### src/rtl/sensor_sched_pkg.sv
// -----------------------------------------------------------------------------
// sensor_sched_pkg
// Shared definitions for the DHT sensor read scheduler:
//   - FSM state encoding of the scheduler
//   - response status codes
//   - byte field offsets inside the 40-bit DHT reader result
//   - checksum helper functions (modulo-256 sum of the four data bytes)
// No ports; imported by the scheduler, its interface and its request queue.
// -----------------------------------------------------------------------------
package sensor_sched_pkg;

    localparam int SENSOR_W = 5;
    localparam int DATA_W   = 40;

    // Byte field offsets of {hum_int, hum_float, temp_int, temp_float, check_sum}
    localparam int HUM_INT_LSB    = 32;
    localparam int HUM_FLOAT_LSB  = 24;
    localparam int TEMP_INT_LSB   = 16;
    localparam int TEMP_FLOAT_LSB = 8;
    localparam int CHECK_SUM_LSB  = 0;

    typedef enum logic [2:0] {
        ST_IDLE    = 3'd0,
        ST_ISSUE   = 3'd1,
        ST_BUSY    = 3'd2,
        ST_RESPOND = 3'd3,
        ST_GUARD   = 3'd4
    } sched_state_e;

    typedef enum logic [1:0] {
        RSP_OK         = 2'd0,
        RSP_SENSOR_ERR = 2'd1,
        RSP_TIMEOUT    = 2'd2,
        RSP_CKSUM_ERR  = 2'd3
    } rsp_status_e;

    // Modulo-256 sum of the four data bytes (carry out is dropped on purpose)
    function automatic logic [7:0] dht_byte_sum(input logic [DATA_W-1:0] data);
        logic [7:0] sum;
        sum = data[HUM_INT_LSB +: 8] + data[HUM_FLOAT_LSB +: 8]
            + data[TEMP_INT_LSB +: 8] + data[TEMP_FLOAT_LSB +: 8];
        return sum;
    endfunction

    // True when the transmitted check_sum byte matches the recomputed sum
    function automatic logic dht_checksum_ok(input logic [DATA_W-1:0] data);
        return (dht_byte_sum(data) == data[CHECK_SUM_LSB +: 8]);
    endfunction

endpackage

### src/rtl/sensor_scheduler_if.sv
// -----------------------------------------------------------------------------
// sensor_scheduler_if
// Bundles the three handshakes of the scheduler:
//   request side : req_valid/req_ready/req_sensor
//   reader side  : dht_start/dht_index out, dht_done/dht_error/dht_data in
//   response side: rsp_valid/rsp_ready/rsp_sensor/rsp_data/rsp_status
// modport slave  : the scheduler's view
// modport master : the environment's view (requester, reader, consumer)
// -----------------------------------------------------------------------------
interface sensor_scheduler_if;
    import sensor_sched_pkg::*;

    logic                req_valid;
    logic                req_ready;
    logic [SENSOR_W-1:0] req_sensor;

    logic                dht_start;
    logic [SENSOR_W-1:0] dht_index;
    logic                dht_done;
    logic                dht_error;
    logic [DATA_W-1:0]   dht_data;

    logic                rsp_valid;
    logic                rsp_ready;
    logic [SENSOR_W-1:0] rsp_sensor;
    logic [DATA_W-1:0]   rsp_data;
    logic [1:0]          rsp_status;

    modport slave (
        input  req_valid, req_sensor,
        output req_ready,
        output dht_start, dht_index,
        input  dht_done, dht_error, dht_data,
        output rsp_valid, rsp_sensor, rsp_data, rsp_status,
        input  rsp_ready
    );

    modport master (
        output req_valid, req_sensor,
        input  req_ready,
        input  dht_start, dht_index,
        output dht_done, dht_error, dht_data,
        input  rsp_valid, rsp_sensor, rsp_data, rsp_status,
        output rsp_ready
    );

endinterface

### src/rtl/sensor_req_fifo.sv
// -----------------------------------------------------------------------------
// sensor_req_fifo
// Request queue of the scheduler: synchronous FIFO, power-of-two depth.
// Ports:
//   clk, reset   : clock, synchronous active-high reset (empties the queue)
//   push_i       : write push_data_i (ignored when full)
//   push_data_i  : request payload (sensor index)
//   pop_i        : drop the head entry (ignored when empty)
//   head_o       : current head entry, valid while empty_o is low
//   empty_o      : queue holds no entry
//   not_full_o   : count < DEPTH, from the registered count only
// -----------------------------------------------------------------------------
module sensor_req_fifo #(
    parameter int DEPTH = 4,
    parameter int WIDTH = 5
) (
    input  logic             clk,
    input  logic             reset,
    input  logic             push_i,
    input  logic [WIDTH-1:0] push_data_i,
    input  logic             pop_i,
    output logic [WIDTH-1:0] head_o,
    output logic             empty_o,
    output logic             not_full_o
);

    localparam int PTR_W = (DEPTH > 1) ? $clog2(DEPTH) : 1;
    localparam int CNT_W = PTR_W + 1;

    logic [WIDTH-1:0] mem_q [DEPTH];
    logic [PTR_W-1:0] wr_ptr_q, wr_ptr_d;
    logic [PTR_W-1:0] rd_ptr_q, rd_ptr_d;
    logic [CNT_W-1:0] count_q, count_d;
    logic             do_push_s;
    logic             do_pop_s;

    assign not_full_o = (count_q < CNT_W'(DEPTH));
    assign empty_o    = (count_q == CNT_W'(0));
    assign head_o     = mem_q[rd_ptr_q];
    assign do_push_s  = push_i && not_full_o;
    assign do_pop_s   = pop_i && !empty_o;

    // Next pointers and occupancy; pointers wrap naturally at the power-of-two depth
    always_comb begin
        wr_ptr_d = wr_ptr_q;
        rd_ptr_d = rd_ptr_q;
        count_d  = count_q;
        if (do_push_s) begin
            wr_ptr_d = wr_ptr_q + PTR_W'(1);
        end else begin
            wr_ptr_d = wr_ptr_q;
        end
        if (do_pop_s) begin
            rd_ptr_d = rd_ptr_q + PTR_W'(1);
        end else begin
            rd_ptr_d = rd_ptr_q;
        end
        case ({do_push_s, do_pop_s})
            2'b10:   count_d = count_q + CNT_W'(1);
            2'b01:   count_d = count_q - CNT_W'(1);
            default: count_d = count_q;
        endcase
    end

    // Pointer and count registers
    always_ff @(posedge clk) begin
        if (reset) begin
            wr_ptr_q <= PTR_W'(0);
            rd_ptr_q <= PTR_W'(0);
            count_q  <= CNT_W'(0);
        end else begin
            wr_ptr_q <= wr_ptr_d;
            rd_ptr_q <= rd_ptr_d;
            count_q  <= count_d;
        end
    end

    // Storage array; contents are don't-care while the count says empty
    always_ff @(posedge clk) begin
        if (do_push_s) begin
            mem_q[wr_ptr_q] <= push_data_i;
        end
    end

endmodule

### src/rtl/sensor_scheduler.sv
// -----------------------------------------------------------------------------
// sensor_scheduler
// Serialises sensor read requests onto a single DHT reader. Requests are
// queued, issued one at a time with a one-cycle dht_start pulse, supervised
// by a timeout, returned through a valid/ready response port, and followed
// by a guard gap of idle clocks before the next read.
// Ports:
//   clk   : 1 MHz system clock, rising edge
//   reset : synchronous, active-high
//   bus   : sensor_scheduler_if.slave (request, reader and response signals)
// Parameters:
//   FIFO_DEPTH : request queue depth (power of two, >= 2)
//   GUARD_US   : idle clocks after every transaction and after reset
//   TIMEOUT_US : clocks from dht_start before a read is declared timed out
// Build option:
//   SENSOR_SCHED_CHECKSUM_EN : when defined, the reader's check_sum byte is
//   verified and a mismatch (without dht_error) reports status 3.
// -----------------------------------------------------------------------------
module sensor_scheduler
    import sensor_sched_pkg::*;
#(
    parameter int FIFO_DEPTH = 4,
    parameter int GUARD_US   = 1000,
    parameter int TIMEOUT_US = 25000
) (
    input  logic              clk,
    input  logic              reset,
    sensor_scheduler_if.slave bus
);

    localparam int TIMER_W = $clog2(TIMEOUT_US + 1);
    localparam int GUARD_W = $clog2(GUARD_US + 1);

    sched_state_e        state_q, state_d;
    logic [SENSOR_W-1:0] dht_index_q, dht_index_d;
    logic                dht_start_q, dht_start_d;
    logic [TIMER_W-1:0]  timer_q, timer_d;
    logic [GUARD_W-1:0]  guard_q, guard_d;
    logic                rsp_valid_q, rsp_valid_d;
    logic [SENSOR_W-1:0] rsp_sensor_q, rsp_sensor_d;
    logic [DATA_W-1:0]   rsp_data_q, rsp_data_d;
    logic [1:0]          rsp_status_q, rsp_status_d;

    logic                fifo_push_s;
    logic                fifo_pop_s;
    logic [SENSOR_W-1:0] fifo_head_s;
    logic                fifo_empty_s;
    logic                fifo_not_full_s;
    rsp_status_e         done_status_s;

    // Ready is forced low while reset is held so nothing is accepted into a queue being cleared
    assign bus.req_ready = !reset && fifo_not_full_s;
    assign fifo_push_s   = bus.req_valid && bus.req_ready;

    assign bus.dht_start  = dht_start_q;
    assign bus.dht_index  = dht_index_q;
    assign bus.rsp_valid  = rsp_valid_q;
    assign bus.rsp_sensor = rsp_sensor_q;
    assign bus.rsp_data   = rsp_data_q;
    assign bus.rsp_status = rsp_status_q;

    sensor_req_fifo #(
        .DEPTH (FIFO_DEPTH),
        .WIDTH (SENSOR_W)
    ) u_req_fifo (
        .clk         (clk),
        .reset       (reset),
        .push_i      (fifo_push_s),
        .push_data_i (bus.req_sensor),
        .pop_i       (fifo_pop_s),
        .head_o      (fifo_head_s),
        .empty_o     (fifo_empty_s),
        .not_full_o  (fifo_not_full_s)
    );

    // Status of a completed read: reader error outranks a checksum mismatch
    always_comb begin
        done_status_s = RSP_OK;
        if (bus.dht_error) begin
            done_status_s = RSP_SENSOR_ERR;
`ifdef SENSOR_SCHED_CHECKSUM_EN
        end else if (!dht_checksum_ok(bus.dht_data)) begin
            done_status_s = RSP_CKSUM_ERR;
`endif
        end else begin
            done_status_s = RSP_OK;
        end
    end

    // Scheduler FSM: next state, queue pop and response capture
    always_comb begin
        state_d      = state_q;
        dht_index_d  = dht_index_q;
        dht_start_d  = 1'b0;
        timer_d      = timer_q;
        guard_d      = guard_q;
        rsp_valid_d  = rsp_valid_q;
        rsp_sensor_d = rsp_sensor_q;
        rsp_data_d   = rsp_data_q;
        rsp_status_d = rsp_status_q;
        fifo_pop_s   = 1'b0;

        case (state_q)
            ST_IDLE: begin
                if (!fifo_empty_s) begin
                    fifo_pop_s  = 1'b1;
                    dht_index_d = fifo_head_s;
                    state_d     = ST_ISSUE;
                end else begin
                    state_d = ST_IDLE;
                end
            end

            // The start pulse is registered, so it appears in the first BUSY cycle
            // together with timer_q == 0.
            ST_ISSUE: begin
                dht_start_d = 1'b1;
                timer_d     = TIMER_W'(0);
                state_d     = ST_BUSY;
            end

            // Completion is tested before the timeout so a done on the final
            // cycle still counts as a good read.
            ST_BUSY: begin
                if (bus.dht_done) begin
                    rsp_valid_d  = 1'b1;
                    rsp_sensor_d = dht_index_q;
                    rsp_data_d   = bus.dht_data;
                    rsp_status_d = done_status_s;
                    state_d      = ST_RESPOND;
                end else if (timer_q == TIMER_W'(TIMEOUT_US - 1)) begin
                    rsp_valid_d  = 1'b1;
                    rsp_sensor_d = dht_index_q;
                    rsp_data_d   = {DATA_W{1'b0}};
                    rsp_status_d = RSP_TIMEOUT;
                    state_d      = ST_RESPOND;
                end else begin
                    timer_d = timer_q + TIMER_W'(1);
                end
            end

            ST_RESPOND: begin
                if (bus.rsp_ready) begin
                    rsp_valid_d = 1'b0;
                    guard_d     = GUARD_W'(0);
                    state_d     = ST_GUARD;
                end else begin
                    state_d = ST_RESPOND;
                end
            end

            ST_GUARD: begin
                if (guard_q == GUARD_W'(GUARD_US - 1)) begin
                    state_d = ST_IDLE;
                end else begin
                    guard_d = guard_q + GUARD_W'(1);
                end
            end

            default: begin
                guard_d = GUARD_W'(0);
                state_d = ST_GUARD;
            end
        endcase
    end

    // State and output registers; reset lands in GUARD so a reader that
    // cannot be reset gets time to finish its current transfer.
    always_ff @(posedge clk) begin
        if (reset) begin
            state_q      <= ST_GUARD;
            dht_index_q  <= SENSOR_W'(0);
            dht_start_q  <= 1'b0;
            timer_q      <= TIMER_W'(0);
            guard_q      <= GUARD_W'(0);
            rsp_valid_q  <= 1'b0;
            rsp_sensor_q <= SENSOR_W'(0);
            rsp_data_q   <= {DATA_W{1'b0}};
            rsp_status_q <= 2'd0;
        end else begin
            state_q      <= state_d;
            dht_index_q  <= dht_index_d;
            dht_start_q  <= dht_start_d;
            timer_q      <= timer_d;
            guard_q      <= guard_d;
            rsp_valid_q  <= rsp_valid_d;
            rsp_sensor_q <= rsp_sensor_d;
            rsp_data_q   <= rsp_data_d;
            rsp_status_q <= rsp_status_d;
        end
    end

endmodule
### src/flat_wrapper.sv
// flat-port wrapper written by rule: the top's interface ports become plain ports
module sensor_scheduler_flat import sensor_sched_pkg::*;
#(
    parameter int FIFO_DEPTH = 4,
    parameter int GUARD_US   = 1000,
    parameter int TIMEOUT_US = 25000
)
  (clk, reset, bus_req_valid, bus_req_sensor, bus_req_ready, bus_dht_start, bus_dht_index, bus_dht_done, bus_dht_error, bus_dht_data, bus_rsp_valid, bus_rsp_sensor, bus_rsp_data, bus_rsp_status, bus_rsp_ready);
  sensor_scheduler_if bus_i ();
  input  logic clk;
  input  logic reset;
  input wire logic [$bits(bus_i.req_valid)-1:0] bus_req_valid;
  input wire logic [$bits(bus_i.req_sensor)-1:0] bus_req_sensor;
  output wire logic [$bits(bus_i.req_ready)-1:0] bus_req_ready;
  output wire logic [$bits(bus_i.dht_start)-1:0] bus_dht_start;
  output wire logic [$bits(bus_i.dht_index)-1:0] bus_dht_index;
  input wire logic [$bits(bus_i.dht_done)-1:0] bus_dht_done;
  input wire logic [$bits(bus_i.dht_error)-1:0] bus_dht_error;
  input wire logic [$bits(bus_i.dht_data)-1:0] bus_dht_data;
  output wire logic [$bits(bus_i.rsp_valid)-1:0] bus_rsp_valid;
  output wire logic [$bits(bus_i.rsp_sensor)-1:0] bus_rsp_sensor;
  output wire logic [$bits(bus_i.rsp_data)-1:0] bus_rsp_data;
  output wire logic [$bits(bus_i.rsp_status)-1:0] bus_rsp_status;
  input wire logic [$bits(bus_i.rsp_ready)-1:0] bus_rsp_ready;
  assign bus_i.req_valid = bus_req_valid;
  assign bus_i.req_sensor = bus_req_sensor;
  assign bus_req_ready = bus_i.req_ready;
  assign bus_dht_start = bus_i.dht_start;
  assign bus_dht_index = bus_i.dht_index;
  assign bus_i.dht_done = bus_dht_done;
  assign bus_i.dht_error = bus_dht_error;
  assign bus_i.dht_data = bus_dht_data;
  assign bus_rsp_valid = bus_i.rsp_valid;
  assign bus_rsp_sensor = bus_i.rsp_sensor;
  assign bus_rsp_data = bus_i.rsp_data;
  assign bus_rsp_status = bus_i.rsp_status;
  assign bus_i.rsp_ready = bus_rsp_ready;
  sensor_scheduler #(.FIFO_DEPTH(FIFO_DEPTH), .GUARD_US(GUARD_US), .TIMEOUT_US(TIMEOUT_US)) u_core (.clk(clk), .reset(reset), .bus(bus_i));
endmodule
### config.mk
export PLATFORM = ihp-sg13g2
export DESIGN_NAME = sensor_scheduler_flat
export DESIGN_NICKNAME = d
export VERILOG_FILES = /design/src/rtl/sensor_sched_pkg.sv /design/src/rtl/sensor_scheduler_if.sv /design/src/rtl/sensor_req_fifo.sv /design/src/rtl/sensor_scheduler.sv /design/src/flat_wrapper.sv
export SDC_FILE = /design/constraint.sdc
export NUM_CORES = 1
export LEC_CHECK = 0
export BUFFER_PORTS_ARGS = -buffer_cell sg13g2_buf_4
export CORE_ASPECT_RATIO = 1.5
export CORE_MARGIN = 22
export CORE_UTILIZATION = 55
export CTS_BUF_LIST = sg13g2_buf_16
export DETAILED_ROUTE_END_ITERATION = 10
export PLACE_DENSITY = 0.81
export SETUP_SLACK_MARGIN = 0.4
export SLEW_MARGIN = 30
export SYNTH_ARGS = -nofsm -noshare
export SYNTH_HDL_FRONTEND = slang
export SYNTH_SLANG_ARGS = --single-unit
export TNS_END_PERCENT = 5
### constraint.sdc
create_clock -name clk -period 1.3 [get_ports clk]
set_input_delay 0.065 -clock clk [delete_from_list [all_inputs] [get_ports clk]]
set_output_delay 0.065 -clock clk [all_outputs]
set_load 0.02 [all_outputs]
* After elaboration in Yosys (flattened, before gate mapping) *
Memories as Yosys holds them, arrays and structs flattened. A register that Yosys moved wholly into a read port is not among the register bits.
Index checks and enable logic that the tools add are counted.

word-level totals
  register bits = 84
  memory bits (writable) = 20
  input port bits = 51
  logic and storage cells = 83
  memories kept = 1

operators by class
  $add $sub $neg = 6
  order comparisons = 1
  eq/ne operators = 14
  muxes and demuxes = 29
  bitwise gates (word level) = 2
  reductions and logical operators = 19

memories
  memory                   words  width  read ports  clocked after memory_dff  wr ports  RTL line               text
  u_core.u_req_fifo.mem_q  4      5      1           1                         1         sensor_req_fifo.sv:30  logic [WIDTH-1:0] mem_q [DEPTH];

operator list
  operator                                                         number
  40-bit two-way mux                                               2
  15-bit two-way mux                                               2
  10-bit case mux with 3 select lines                              1
  15-bit case mux with 2 select lines                              1
  10-bit two-way mux                                               2
  15-bit by 1-bit adder with 15-bit output, second input constant  1
  15-bit == test, second input constant                            1
  3-bit case mux with 5 select lines                               1
  3-bit two-way mux                                                4
  10-bit by 1-bit adder with 10-bit output, second input constant  1
  10-bit == test, second input constant                            1
  1-bit two-way mux                                                10
  5-bit two-way mux                                                2
  3-bit AND reduction                                              3
  2-bit != test, second input constant                             4
  2-bit nonzero test                                               4
  3-bit by 2-bit == test with 1-bit output, second input constant  2
  3-bit logical NOT                                                2
  3-bit case mux with 2 select lines                               1
  2-bit AND reduction                                              3
  2-bit by 1-bit adder with 2-bit output, second input constant    2
  1-bit logical AND                                                4
  2-bit two-way mux                                                2
  3-bit by 1-bit adder with 3-bit output, second input constant    1
  other kinds (12)                                                 14

* Depth between registers and ports, before layout *
Gate-level depths: netlist of run 1.

  word-level depth = 6
  gate-level depth with buffers = 9
  depth with buffers taken out = 5

* Hierarchy *
Synthesis of run 1 repeated with hierarchy kept, for this count alone.

unflattened totals
  cell total of the unflattened synthesis = 528
  area total of the unflattened synthesis = 9552.6 um2

by module, submodules not included
  module            instances  cells an instance  area an instance (um2)  seq. area each (um2)
  sensor_scheduler  1          431                7125.0                  4017.1
  sensor_req_fifo   1          97                 2427.6                  1420.7

* Worst setup path after synthesis of run 1 *
No wires, ideal clock.

  path kind = register to register
  start = register u_core.timer_q[7]
  end = register u_core.rsp_data_q[0] (netlist: u_core.bus.rsp_data[0])
  library setup time = 119 ps
  arrival time = 1046 ps
  required time = 1181 ps
  path slack = 135 ps
  cell stages (with the launch flop) = 7
  path buffers = 1
  clock period less this slack = 1165 ps
  cell sequence = dfrbpq_1 and2_2 nand4_1 o21ai_1 a21oi_2 buf_8 a21o_1

between the ends
  cells in the longest elaborated chain, start to end = 3

RTL lines
  item                                  RTL line                 text
  from (decl)                           sensor_scheduler.sv:37   logic [TIMER_W-1:0] timer_q, timer_d;
  from (signal assigned)                sensor_scheduler.sv:184  timer_q <= timer_d;
  15-bit == test                        sensor_scheduler.sv:131  end else if (timer_q == TIMER_W'(TIMEOUT_US - 1)) begin
  2-bit nonzero test (no source line)   --
  2-bit AND reduction (no source line)  --
  to (signal assigned)                  sensor_scheduler.sv:178  rsp_data_q <= {DATA_W{1'b0}};
  to (signal assigned)                  sensor_scheduler.sv:188  rsp_data_q <= rsp_data_d;
  to (decl)                             sensor_scheduler.sv:41   logic [DATA_W-1:0] rsp_data_q, rsp_data_d;

Every way passes these cells.
A chain may end at the register's enable or synchronous reset.

* Worst setup path after layout of run 1 *
  start = register u_core.timer_q[14]
  end = register u_core.timer_q[4]

between the ends
  cells in the longest elaborated chain, start to end = 3

RTL lines
  item                                  RTL line
  15-bit == test                        sensor_scheduler.sv:131
  2-bit != test (no source line)        --
  3-bit AND reduction (no source line)  --

Every way passes these cells.

==> results.sh, run 1 <==
export IMPL_hold_path_depth=3
export IMPL_io_pins=106
export IMPL_finalNonFillerCells=721
export IMPL_min_period_over_period_pct=94.2
export IMPL_cts_root_buf="buf_16"
export IMPL_area_delta_synth_final_pct=36.2
export IMPL_vias=3894
export IMPL_n_tap_cell=0
export IMPL_syn_area_sq_mm=0.00928
export IMPL_finalSetupTns_ns=0
export IMPL_hold_ws_ns=0.0629
export IMPL_path_clk_slew_ns=0.03
export IMPL_dp_cells=683
export IMPL_ys_flop_type="dfrbpq_1"
export IMPL_worstSetupEndpointType="register"
export IMPL_dpl_hpwl_um=13800
export IMPL_die_h_um=203
export IMPL_clock_latency_ns=0.22
export IMPL_routed_wl_um=17600
export IMPL_core_area_sq_mm=0.0164
export IMPL_switching_share_pct=14.3
export IMPL_arrival_ns=1.31
export IMPL_tightest_slew_ns=0.310
export IMPL_leakage_nw=342
export IMPL_power_frac_comb_pct=5.0
export IMPL_timing_rr_end="u_core.timer_q[4]$_SDFFE_PP0P_"
export IMPL_required_ns=1.38
export IMPL_viasPerCell=5.40
export IMPL_route_detailed_drc=0
export IMPL_initial_utilization_pct=56.7
export IMPL_regArea_sq_mm=0.00535
export IMPL_clock_sinks=109
export IMPL_antenna_found_initial=0
export IMPL_drt_iter0_drc=179
export IMPL_ant_nets=0
export IMPL_tritoncts="done"
export IMPL_grt_pass1_vias=3913
export IMPL_grt_start_max_net_pins=17
export IMPL_n_fill_cell=632
export IMPL_drv_slew=0
export IMPL_gp_congestion=0.557
export IMPL_wire_per_inst_um=24.4
export IMPL_cts_buffers=17
export IMPL_synth_cell_types=35
export IMPL_slew_headroom_pct=87.6
export IMPL_avgSynthCellArea_sq_um=20.0
export IMPL_seq_area_frac_synth_pct=57.5
export IMPL_global_route_overflow_total=0
export IMPL_holdPathEnd="u_core.bus.rsp_data[3]$_SDFFE_PP0P_"
export IMPL_die_w_um=150
export IMPL_p_sw_w=0.00116
export IMPL_htreeDepth=4
export IMPL_final_layout_size_suffix_gt1_share_pct=22.1
export IMPL_worstHoldPathType="in2reg"
export IMPL_die_area_sq_mm=0.0305
export IMPL_p_seq_share_pct=60.4
export IMPL_rsz0062_at_grt="true"
export IMPL_p_per_area_mw_per_mm2=644
export IMPL_multiInputGateArea_sq_mm=0.00355
export IMPL_status="complete, but fails checks"
export IMPL_path_max_fanout=4
export IMPL_min_from="bus_dht_data[3]"
export IMPL_fmax_mhz=817
export IMPL_clkPwrFrac_pct=34.6
export IMPL_setup_viol=0
export IMPL_reg2reg_depth=9
export IMPL_nets=771
export IMPL_row_count=41
export IMPL_p_int_w=0.00698
export IMPL_violations="fanout limit"
export IMPL_crit_path_start_kind="register"
export IMPL_r2r_start="u_core.timer_q[14]$_SDFFE_PP0P_"
export IMPL_netlist_instances=463
export IMPL_cts_max_path_buffers=2
export IMPL_crit_type="reg2reg"
export IMPL_hold_viol=0
export IMPL_n_antenna_cell=0
export IMPL_track_usage_pct=8.01
export IMPL_ys_seq_elements=109
export IMPL_r2r_slack_ns=0.08
export IMPL_fanout_violations=1
export IMPL_numPortBuffers=105
export IMPL_min_period_ns=1.22
export IMPL_peakVddDrop_mv=7.74
export IMPL_grt_pass1_wl_um=27100
export IMPL_drv_cap=0
export IMPL_dr_pass1_iters=4
export IMPL_fin_skew_ns=0.0217
export IMPL_yosys_warnings=1
## cells in the final DEF, fill, tap and decap left out, types with 2 or more instances in the layout
master and n:
tiehi 109, dfrbpq_1 106, buf_4 105, and2_1 45, a21o_1 41, buf_1 35
nor2_1 31, mux2_1 26, nand2_1 26, a21oi_1 18, o21ai_1 17, buf_16 17
nor2b_1 16, nand3_1 16, xor2_1 15, buf_2 11, inv_1 9, buf_8 8
nand4_1 7, or3_1 7, mux4_1 5, nor3_1 5, xnor2_1 5, nand2b_1 4
and4_1 4, and3_1 4, dlygate4sd3_1 4, nor3_2 3, dfrbpq_2 3, nor2_2 2
nor2b_2 2, and2_2 2, a21oi_2 2, nor4_1 2, or4_1 2, a22oi_1 2
## flip-flops by register name (all words and copies together), names as in the netlist
register / cells
u_core.u_req_fifo.wr_ptr_q: 2
u_core.guard_q: 10
u_core.bus.rsp_sensor: 5
u_core.bus.rsp_data: 40
u_core.bus.rsp_valid: 1
u_core.bus.rsp_status: 2
u_core.u_req_fifo.rd_ptr_q: 2
u_core.u_req_fifo.mem_q: 20
u_core.state_q: 3
u_core.timer_q: 15
u_core.bus.dht_start: 1
u_core.bus.dht_index: 5
u_core.u_req_fifo.count_q: 3
## layer usage
layer	track usage, %	vias up	wire (um)
Metal5	0	-	0
Metal4	0.119	0	401
Metal3	10.6	75	6750
Metal2	22.6	1737	10400
Metal1	-	2082	-
## synth_stat cells (4+ instances only)
master / n / share of area [%]
mux4_1: 5 / 2.1
o21ai_1: 17 / 1.7
nand4_1: 7 / 0.82
or3_1: 7 / 0.96
a21oi_1: 19 / 1.9
dfrbpq_1: 109 / 58
xnor2_1: 5 / 0.78
mux2_1: 26 / 5.1
nor2_1: 31 / 2.4
nand2b_1: 5 / 0.49
and3_1: 4 / 0.55
inv_1: 6 / 0.35
buf_1: 20 / 1.6
nor2b_1: 16 / 1.6
and4_1: 5 / 0.78
and2_1: 46 / 4.5
xor2_1: 15 / 2.3
nand2_1: 27 / 2.1
nand3_1: 16 / 1.6
buf_4: 5 / 0.78
buf_8: 6 / 1.5
nor3_1: 6 / 0.59
a21o_1: 41 / 5.6
## critical path, stage by stage, from the launching register on
cell and delay [ns]:
dfrbpq_2 0.18, nor2b_2 0.10, nand4_1 0.11, buf_2 0.11, buf_2 0.08, o21ai_1 0.16
buf_1 0.12, buf_2 0.09, o21ai_1 0.07, a21oi_1 0.07
## stage by stage
step                power, W  setup slack, ns  utilization [%]  instance area, sq um
finish               0.00814           0.0756             77.2                 12600
floorplan            0.00518            0.148                -                 10100
global route         0.00835         -0.00293             77.2                 12600
global placement     0.00530           0.0270             70.6                 11600
CTS                  0.00818           0.0916             76.5                 12500
detailed placement   0.00532          0.00451             70.6                 11600
## layout make-up
| cell class | instances | area share, % |
|---|---|---|
| multi-input cells | 314 | 28.1 |
| flip-flops and latches | 109 | 42.3 |
| repair buffers | 163 | 16.9 |
| inverters | 6 | 0.258 |
| tie cells | 109 | 6.26 |
| clock buffers | 17 | 6.10 |
| clock inverters | 3 | 0.129 |
## what timing repair did
action / CTS / global route
setup endpoints to repair: 106 / 106
cloned: 0 / 0
setup buffers: 11 / 3
hold buffers: 0 / 4
pin swaps: 7 / 4
gates resized for setup: 15 / 8
endpoints found under the hold margin: 0 / 12
## power by group through the flow
stage          logic, W  registers, W  clock network, W
2_1_floorplan  0.000260       0.00492                 0
5_1_grt        0.000448       0.00493           0.00297
4_1_cts        0.000395       0.00492           0.00287
6_report       0.000410       0.00492           0.00281
3_5_place_dp   0.000370       0.00495                 0
3_3_place_gp   0.000360       0.00494                 0
## worst max-delay path by stage
stage | from | endpoint | slack, ns | depth (start not counted)
floorplan | u_core.timer_q[0]$_SDFFE_PP0P_ | u_core.bus.rsp_data[0]$_SDFFE_PP0P_ | 0.15 | 7
global placement | u_core.timer_q[13]$_SDFFE_PP0P_ | u_core.bus.rsp_data[24]$_SDFFE_PP0P_ | 0.03 | 7
detailed placement | u_core.timer_q[13]$_SDFFE_PP0P_ | u_core.bus.rsp_data[19]$_SDFFE_PP0P_ | 0.005 | 7
CTS | u_core.timer_q[7]$_SDFFE_PP0P_ | u_core.bus.rsp_data[21]$_SDFFE_PP0P_ | 0.09 | 8
global route | u_core.timer_q[14]$_SDFFE_PP0P_ | u_core.timer_q[6]$_SDFFE_PP0P_ | -0.003 | 9
finish | u_core.timer_q[14]$_SDFFE_PP0P_ | u_core.timer_q[4]$_SDFFE_PP0P_ | 0.08 | 9
## cells by family after synthesis
logic type / synth area share, %
muxes: 7.13
xor gates and xnor gates: 3.13
buffers and inverters: 4.42
DFF: 57.5
other: 0.0782
AOI/OAI and AO/OA: 9.52
and+or+nand+nor: 18.2
No activity file was read; power rests on OpenSTA's default activity.
==> run 2, diff against run 1 <==
Settings changed: CORE_UTILIZATION 55 to 31, PLACE_DENSITY 0.81 to not set.
==> run 2 against run 1 <==
- the run still ends with fanout limit unresolved
- non-clock buffer count down 8
- clock power about the same
- via count down 3.1%
- die area up 56%
- clock-buffer cell count unchanged
- design area down 1.1%
- sequential power about the same
- hold slack worse by 0.033 ns
- power down 0.11%
- clock skew down 0.013 ns
- fmax up 3.3%
==> results.sh, run 2 (synthesis results as in run 1) <==
export IMPL_n_tap_cell=0
export IMPL_holdBufCountCts=0
export IMPL_fanout_violations=1
export IMPL_die_area_sq_mm=0.0474
export IMPL_clock_latency_ns=0.22
export IMPL_setup_viol=0
export IMPL_largest_reg_flops=40
export IMPL_path_clk_slew_ns=0.03
export IMPL_reg2reg_depth=6
export IMPL_crit_path_top_delay_cell="dfrbpq_2"
export IMPL_io_pins=106
export IMPL_global_route_overflow_total=0
export IMPL_viasPerCell=5.29
export IMPL_cts_max_path_buffers=2
export IMPL_area_delta_synth_final_pct=34.6
export IMPL_p_seq_share_pct=60.4
export IMPL_max_stage_delay_ns=0.18
export IMPL_row_count=55
export IMPL_vias=3774
export IMPL_crit_path_start_kind="register"
export IMPL_crit_start="u_core.timer_q[14]$_SDFFE_PP0P_"
export IMPL_arrival_ns=1.28
export IMPL_p_int_w=0.00697
export IMPL_core_area_sq_mm=0.0293
export IMPL_power_frac_comb_pct=4.8
export IMPL_min_period_ns=1.19
export IMPL_grt_start_max_net_pins=17
export IMPL_n_antenna_cell=0
export IMPL_r2r_start="u_core.timer_q[14]$_SDFFE_PP0P_"
export IMPL_initial_utilization_pct=31.6
export IMPL_leakage_nw=1140
export IMPL_route_metal4_wl_um=154
export IMPL_worstHoldPathType="in2reg"
export IMPL_die_w_um=185
export IMPL_dr_pass1_iters=4
export IMPL_timing_rr_end="u_core.bus.rsp_sensor[2]$_SDFFE_PP0P_"
export IMPL_switching_share_pct=14.3
export IMPL_track_usage_pct=4.95
export IMPL_dpl_hpwl_um=13700
export IMPL_hold_viol=0
export IMPL_peakVddDrop_mv=8.55
export IMPL_antenna_found_initial=0
export IMPL_clkPwrFrac_pct=34.8
export IMPL_routed_wl_um=16900
export IMPL_p_per_area_mw_per_mm2=651
export IMPL_grt_pass1_wl_um=26800
export IMPL_route_detailed_drc=0
export IMPL_layout_setup_ws_ns=0.115
export IMPL_grt_pass1_vias=3971
export IMPL_numPortBuffers=105
export IMPL_wl_metal3_um=7640
export IMPL_tritoncts="done"
export IMPL_fmax_mhz=844
export IMPL_drt_iter0_drc=154
export IMPL_final_common_cell="tiehi"
export IMPL_gp_congestion=0.560
export IMPL_final_layout_size_suffix_gt1_share_pct=21.9
export IMPL_r2r_slack_ns=0.11
export IMPL_p_sw_w=0.00116
export IMPL_rsz0062_at_grt="true"
export IMPL_min_period_over_period_pct=91.2
export IMPL_worstPathCellList="nor2b_2 > nand4_1 > o21ai_1 > buf_2 > and2_2 > mux2_1"
export IMPL_die_h_um=256
export IMPL_status="complete, but fails checks"
export IMPL_worstSetupEndpointType="register"
export IMPL_cts_buffers=17
export IMPL_crit_type="reg2reg"
export IMPL_violations="fanout limit"
export IMPL_drv_cap=0
export IMPL_slew_headroom_pct=87.4
export IMPL_pre_cts_slack_ns=0.0271
export IMPL_htreeDepth=4
export IMPL_ant_nets=0
export IMPL_tightest_slew_ns=0.316
export IMPL_cts_root_buf="buf_16"
export IMPL_wl_metal2_um=9050
export IMPL_nets=763
export IMPL_endpoint="u_core.bus.rsp_sensor[2]$_SDFFE_PP0P_"
export IMPL_mostFrequentLayoutCells="109 x tiehi, 106 x buf_4, 104 x dfrbpq_1"
export IMPL_fin_skew_ns=0.00890
export IMPL_path_max_fanout=5
export IMPL_finalSetupTns_ns=0
export IMPL_drv_slew=0
export IMPL_wire_per_inst_um=23.6
export IMPL_required_ns=1.39
export IMPL_clock_sinks=109
run 2: cell count changes in the layout (fill, tap and decap cells not counted), moves of 2 or more:
cell           change
buf_8              -5
dlygate4sd3_1      -4
dfrbpq_2           +2
buf_1              -2
dfrbpq_1           -2
run 2: layout make-up:
class | count | area (sq um)
Timing Repair Buffer | 155 | 2000
Inverter | 6 | 32.7
Fill cell | 1724 | 16800
Clock inverter | 3 | 16.3
Multi-Input combinational cell | 314 | 3530
Tie cell | 109 | 791
Clock buffer | 17 | 771
Sequential cell | 109 | 5350
run 2: critical path: cells and delay by family (launching register included):
kind / cells / cell delay (ns)
and+or+nand+nor: 3 / 0.42
buffers and inverters: 1 / 0.12
AOI/OAI and AO/OA: 1 / 0.17
DFF: 1 / 0.18
muxes: 1 / 0.18
run 2: worst min-delay path by stage:
stage                           start  cells after the start  slack (ns)                                      end
floorplan           bus_req_sensor[0]                      1        0.19  u_core.u_req_fifo.mem_q[0][0]$_DFFE_PP_
global placement                reset                      2        0.25        u_core.bus.rsp_valid$_SDFFE_PP0P_
detailed placement              reset                      2        0.25        u_core.bus.rsp_valid$_SDFFE_PP0P_
CTS                             reset                      2       0.008        u_core.bus.rsp_valid$_SDFFE_PP0P_
global route                    reset                      2        0.02        u_core.bus.rsp_valid$_SDFFE_PP0P_
finish                          reset                      2        0.03        u_core.bus.rsp_valid$_SDFFE_PP0P_
run 2: power by group through the flow:
stage / combinational [W] / sequential [W] / clock, W
5_1_grt: 0.000433 / 0.00493 / 0.00300
3_5_place_dp: 0.000369 / 0.00495 / 0
3_3_place_gp: 0.000360 / 0.00494 / 0
4_1_cts: 0.000386 / 0.00491 / 0.00290
2_1_floorplan: 0.000260 / 0.00492 / 0
6_report: 0.000390 / 0.00491 / 0.00283
run 2: layer usage:
| layer | GRT usage [%] | vias up | share of wire, % |
|---|---|---|---|
| Metal2 | 12.5 | 1680 | 54 |
| Metal5 | 0 | - | 0 |
| Metal1 | - | 2062 | - |
| Metal4 | 0 | 0 | 0.91 |
| Metal3 | 7.80 | 32 | 45 |
run 2: metrics by stage:
| stage | hold slack (ns) | instances | total power (W) | util (%) | instance area [sq um] |
|---|---|---|---|---|---|
| after floorplan | 0.194 | 571 | 0.00518 | - | 10100 |
| after global placement | 0.248 | 683 | 0.00530 | 39.3 | 11500 |
| after detailed placement | 0.249 | 683 | 0.00532 | 39.3 | 11500 |
| after CTS | 0.00807 | 712 | 0.00820 | 42.5 | 12500 |
| after global routing | 0.0170 | 713 | 0.00837 | 42.6 | 12500 |
| final | 0.0294 | 713 | 0.00813 | 42.6 | 12500 |
run 2: timing repair:
action / in CTS / in global routing
endpoints found under the setup margin: 106 / 106
gates cloned: 0 / 0
pin swaps: 7 / 0
setup buffers: 9 / 1
gates resized for setup: 17 / 3
==> run 3, diff against run 2 <==
Settings changed: RECOVER_POWER set to 100.
==> run 3 against run 2 <==
- the run still ends with fanout limit unresolved
- register-to-register slack about the same
- utilization decreased by 1.6 points
- critical path depth is 1 higher
- clock-buffer cell count unchanged
- clock power about the same
- non-clock buffer count is the same
- first-iteration DRC count rose by 9.7%
- global-route usage stayed put
- largest cell class unchanged
- highest routed layer unchanged
==> results.sh, run 3 (synthesis results as in run 1) <==
export IMPL_status="complete, but fails checks"
export IMPL_violations="fanout limit"
export IMPL_grt_start_max_net_pins=17
export IMPL_nets=763
export IMPL_die_area_sq_mm=0.0474
export IMPL_slew_headroom_pct=87.5
export IMPL_antenna_found_initial=0
export IMPL_tightest_slew_ns=0.314
export IMPL_min_period_over_period_pct=92.1
export IMPL_dr_pass1_iters=4
export IMPL_p_per_area_mw_per_mm2=675
export IMPL_cts_max_path_buffers=2
export IMPL_io_pins=106
export IMPL_crit_type="reg2reg"
export IMPL_htreeDepth=4
export IMPL_cts_root_buf="buf_16"
export IMPL_grt_pass1_wl_um=26800
export IMPL_finalSetupTns_ns=0
export IMPL_fanout_violations=1
export IMPL_drv_cap=0
export IMPL_setup_viol=0
export IMPL_rsz0062_at_grt="true"
export IMPL_dp_cells=683
export IMPL_arrival_ns=1.29
export IMPL_wire_per_inst_um=23.6
export IMPL_routed_wl_um=16800
export IMPL_n_tap_cell=0
export IMPL_mostFrequentLayoutCells="109 x tiehi, 104 x dfrbpq_1, 92 x buf_1"
export IMPL_crit_path_start_kind="register"
export IMPL_worstSetupEndpointType="register"
export IMPL_vias=3783
export IMPL_numPortBuffers=105
export IMPL_die_h_um=256
export IMPL_fmax_mhz=835
export IMPL_leakage_nw=1150
export IMPL_largest_reg_flops=40
export IMPL_final_common_cell="tiehi"
export IMPL_global_route_overflow_total=0
export IMPL_gp_congestion=0.560
export IMPL_hold_viol=0
export IMPL_die_w_um=185
export IMPL_hold_ws_ns=0.0234
export IMPL_area_delta_synth_final_pct=29.6
export IMPL_track_usage_pct=4.95
export IMPL_route_detailed_drc=0
export IMPL_peakVddDrop_mv=8.55
export IMPL_path_max_fanout=7
export IMPL_worstHoldPathType="in2reg"
export IMPL_min_period_ns=1.20
export IMPL_core_area_sq_mm=0.0293
export IMPL_required_ns=1.40
export IMPL_finalNonFillerCells=713
export IMPL_final_layout_size_suffix_gt1_share_pct=13.3
export IMPL_drt_iter0_drc=169
export IMPL_viasPerCell=5.31
export IMPL_fin_skew_ns=0.00922
export IMPL_cts_buffers=17
export IMPL_n_antenna_cell=0
export IMPL_drv_slew=0
export IMPL_clock_latency_ns=0.22
export IMPL_clock_sinks=109
export IMPL_tritoncts="done"
export IMPL_initial_utilization_pct=31.6
export IMPL_grt_pass1_vias=3971
export IMPL_dpl_hpwl_um=13700
export IMPL_ant_nets=0
export IMPL_row_count=55
export IMPL_path_clk_slew_ns=0.03
run 3: final timing paths:
path | start | end | slack (ns) | cells after the start
max reg2reg | u_core.timer_q[14]$_SDFFE_PP0P_ | u_core.bus.rsp_data[8]$_SDFFE_PP0P_ | 0.10 | 7
min | reset | u_core.bus.rsp_valid$_SDFFE_PP0P_ | 0.02 | 2
max | u_core.timer_q[14]$_SDFFE_PP0P_ | u_core.bus.rsp_data[8]$_SDFFE_PP0P_ | 0.10 | 7
min reg2reg | u_core.bus.rsp_status[1]$_SDFFE_PP0P_ | u_core.bus.rsp_status[1]$_SDFFE_PP0P_ | 0.30 | 2
run 3: routing by layer:
layer,GRT usage (%),up-vias,wire (um)
Metal1,-,2056,-
Metal2,12.5,1677,8950
Metal3,7.80,50,7650
Metal4,0,0,197
Metal5,0,-,0
run 3: worst max-delay path, cell delays in order, from the launching register on:
cell	delay (ns)
dfrbpq_2	0.18
nor2b_2	0.10
nand4_1	0.16
o21ai_1	0.15
a21oi_1	0.13
buf_8	0.11
buf_1	0.11
a21o_1	0.14
run 3: cell type report:
| class | instances | area, sq um |
|---|---|---|
| fill | 1769 | 17300 |
| sequential | 109 | 5350 |
| multi-input combinational | 314 | 3530 |
| timing repair buffer | 155 | 1550 |
| tie | 109 | 791 |
| clock buffer | 17 | 771 |
| inverter | 6 | 32.7 |
| clock inverter | 3 | 16.3 |
run 3: what timing repair did:
action	in CTS	in global routing
gates resized for setup	17	3
hold buffers	0	0
gates cloned	0	0
pin swaps	7	0
endpoints found under the setup margin	106	106
setup buffers	9	1
run 3: metrics by stage:
| step | utilization (%) | total power [W] | cell area, sq um | setup WS [ns] |
|---|---|---|---|---|
| after floorplan | - | 0.00518 | 10100 | 0.148 |
| after global placement | 39.3 | 0.00530 | 11500 | 0.0472 |
| after detailed placement | 39.3 | 0.00532 | 11500 | 0.0271 |
| after CTS | 42.5 | 0.00820 | 12500 | 0.104 |
| after global routing | 41.0 | 0.00835 | 12000 | 0.00271 |
| final | 41.0 | 0.00812 | 12000 | 0.102 |
run 3: power by group:
group,total [W],switching (W),internal [W]
Sequential,0.00491,0.0000827,0.00483
Clock,0.00283,0.000934,0.00189
Combinational,0.000378,0.000145,0.000233
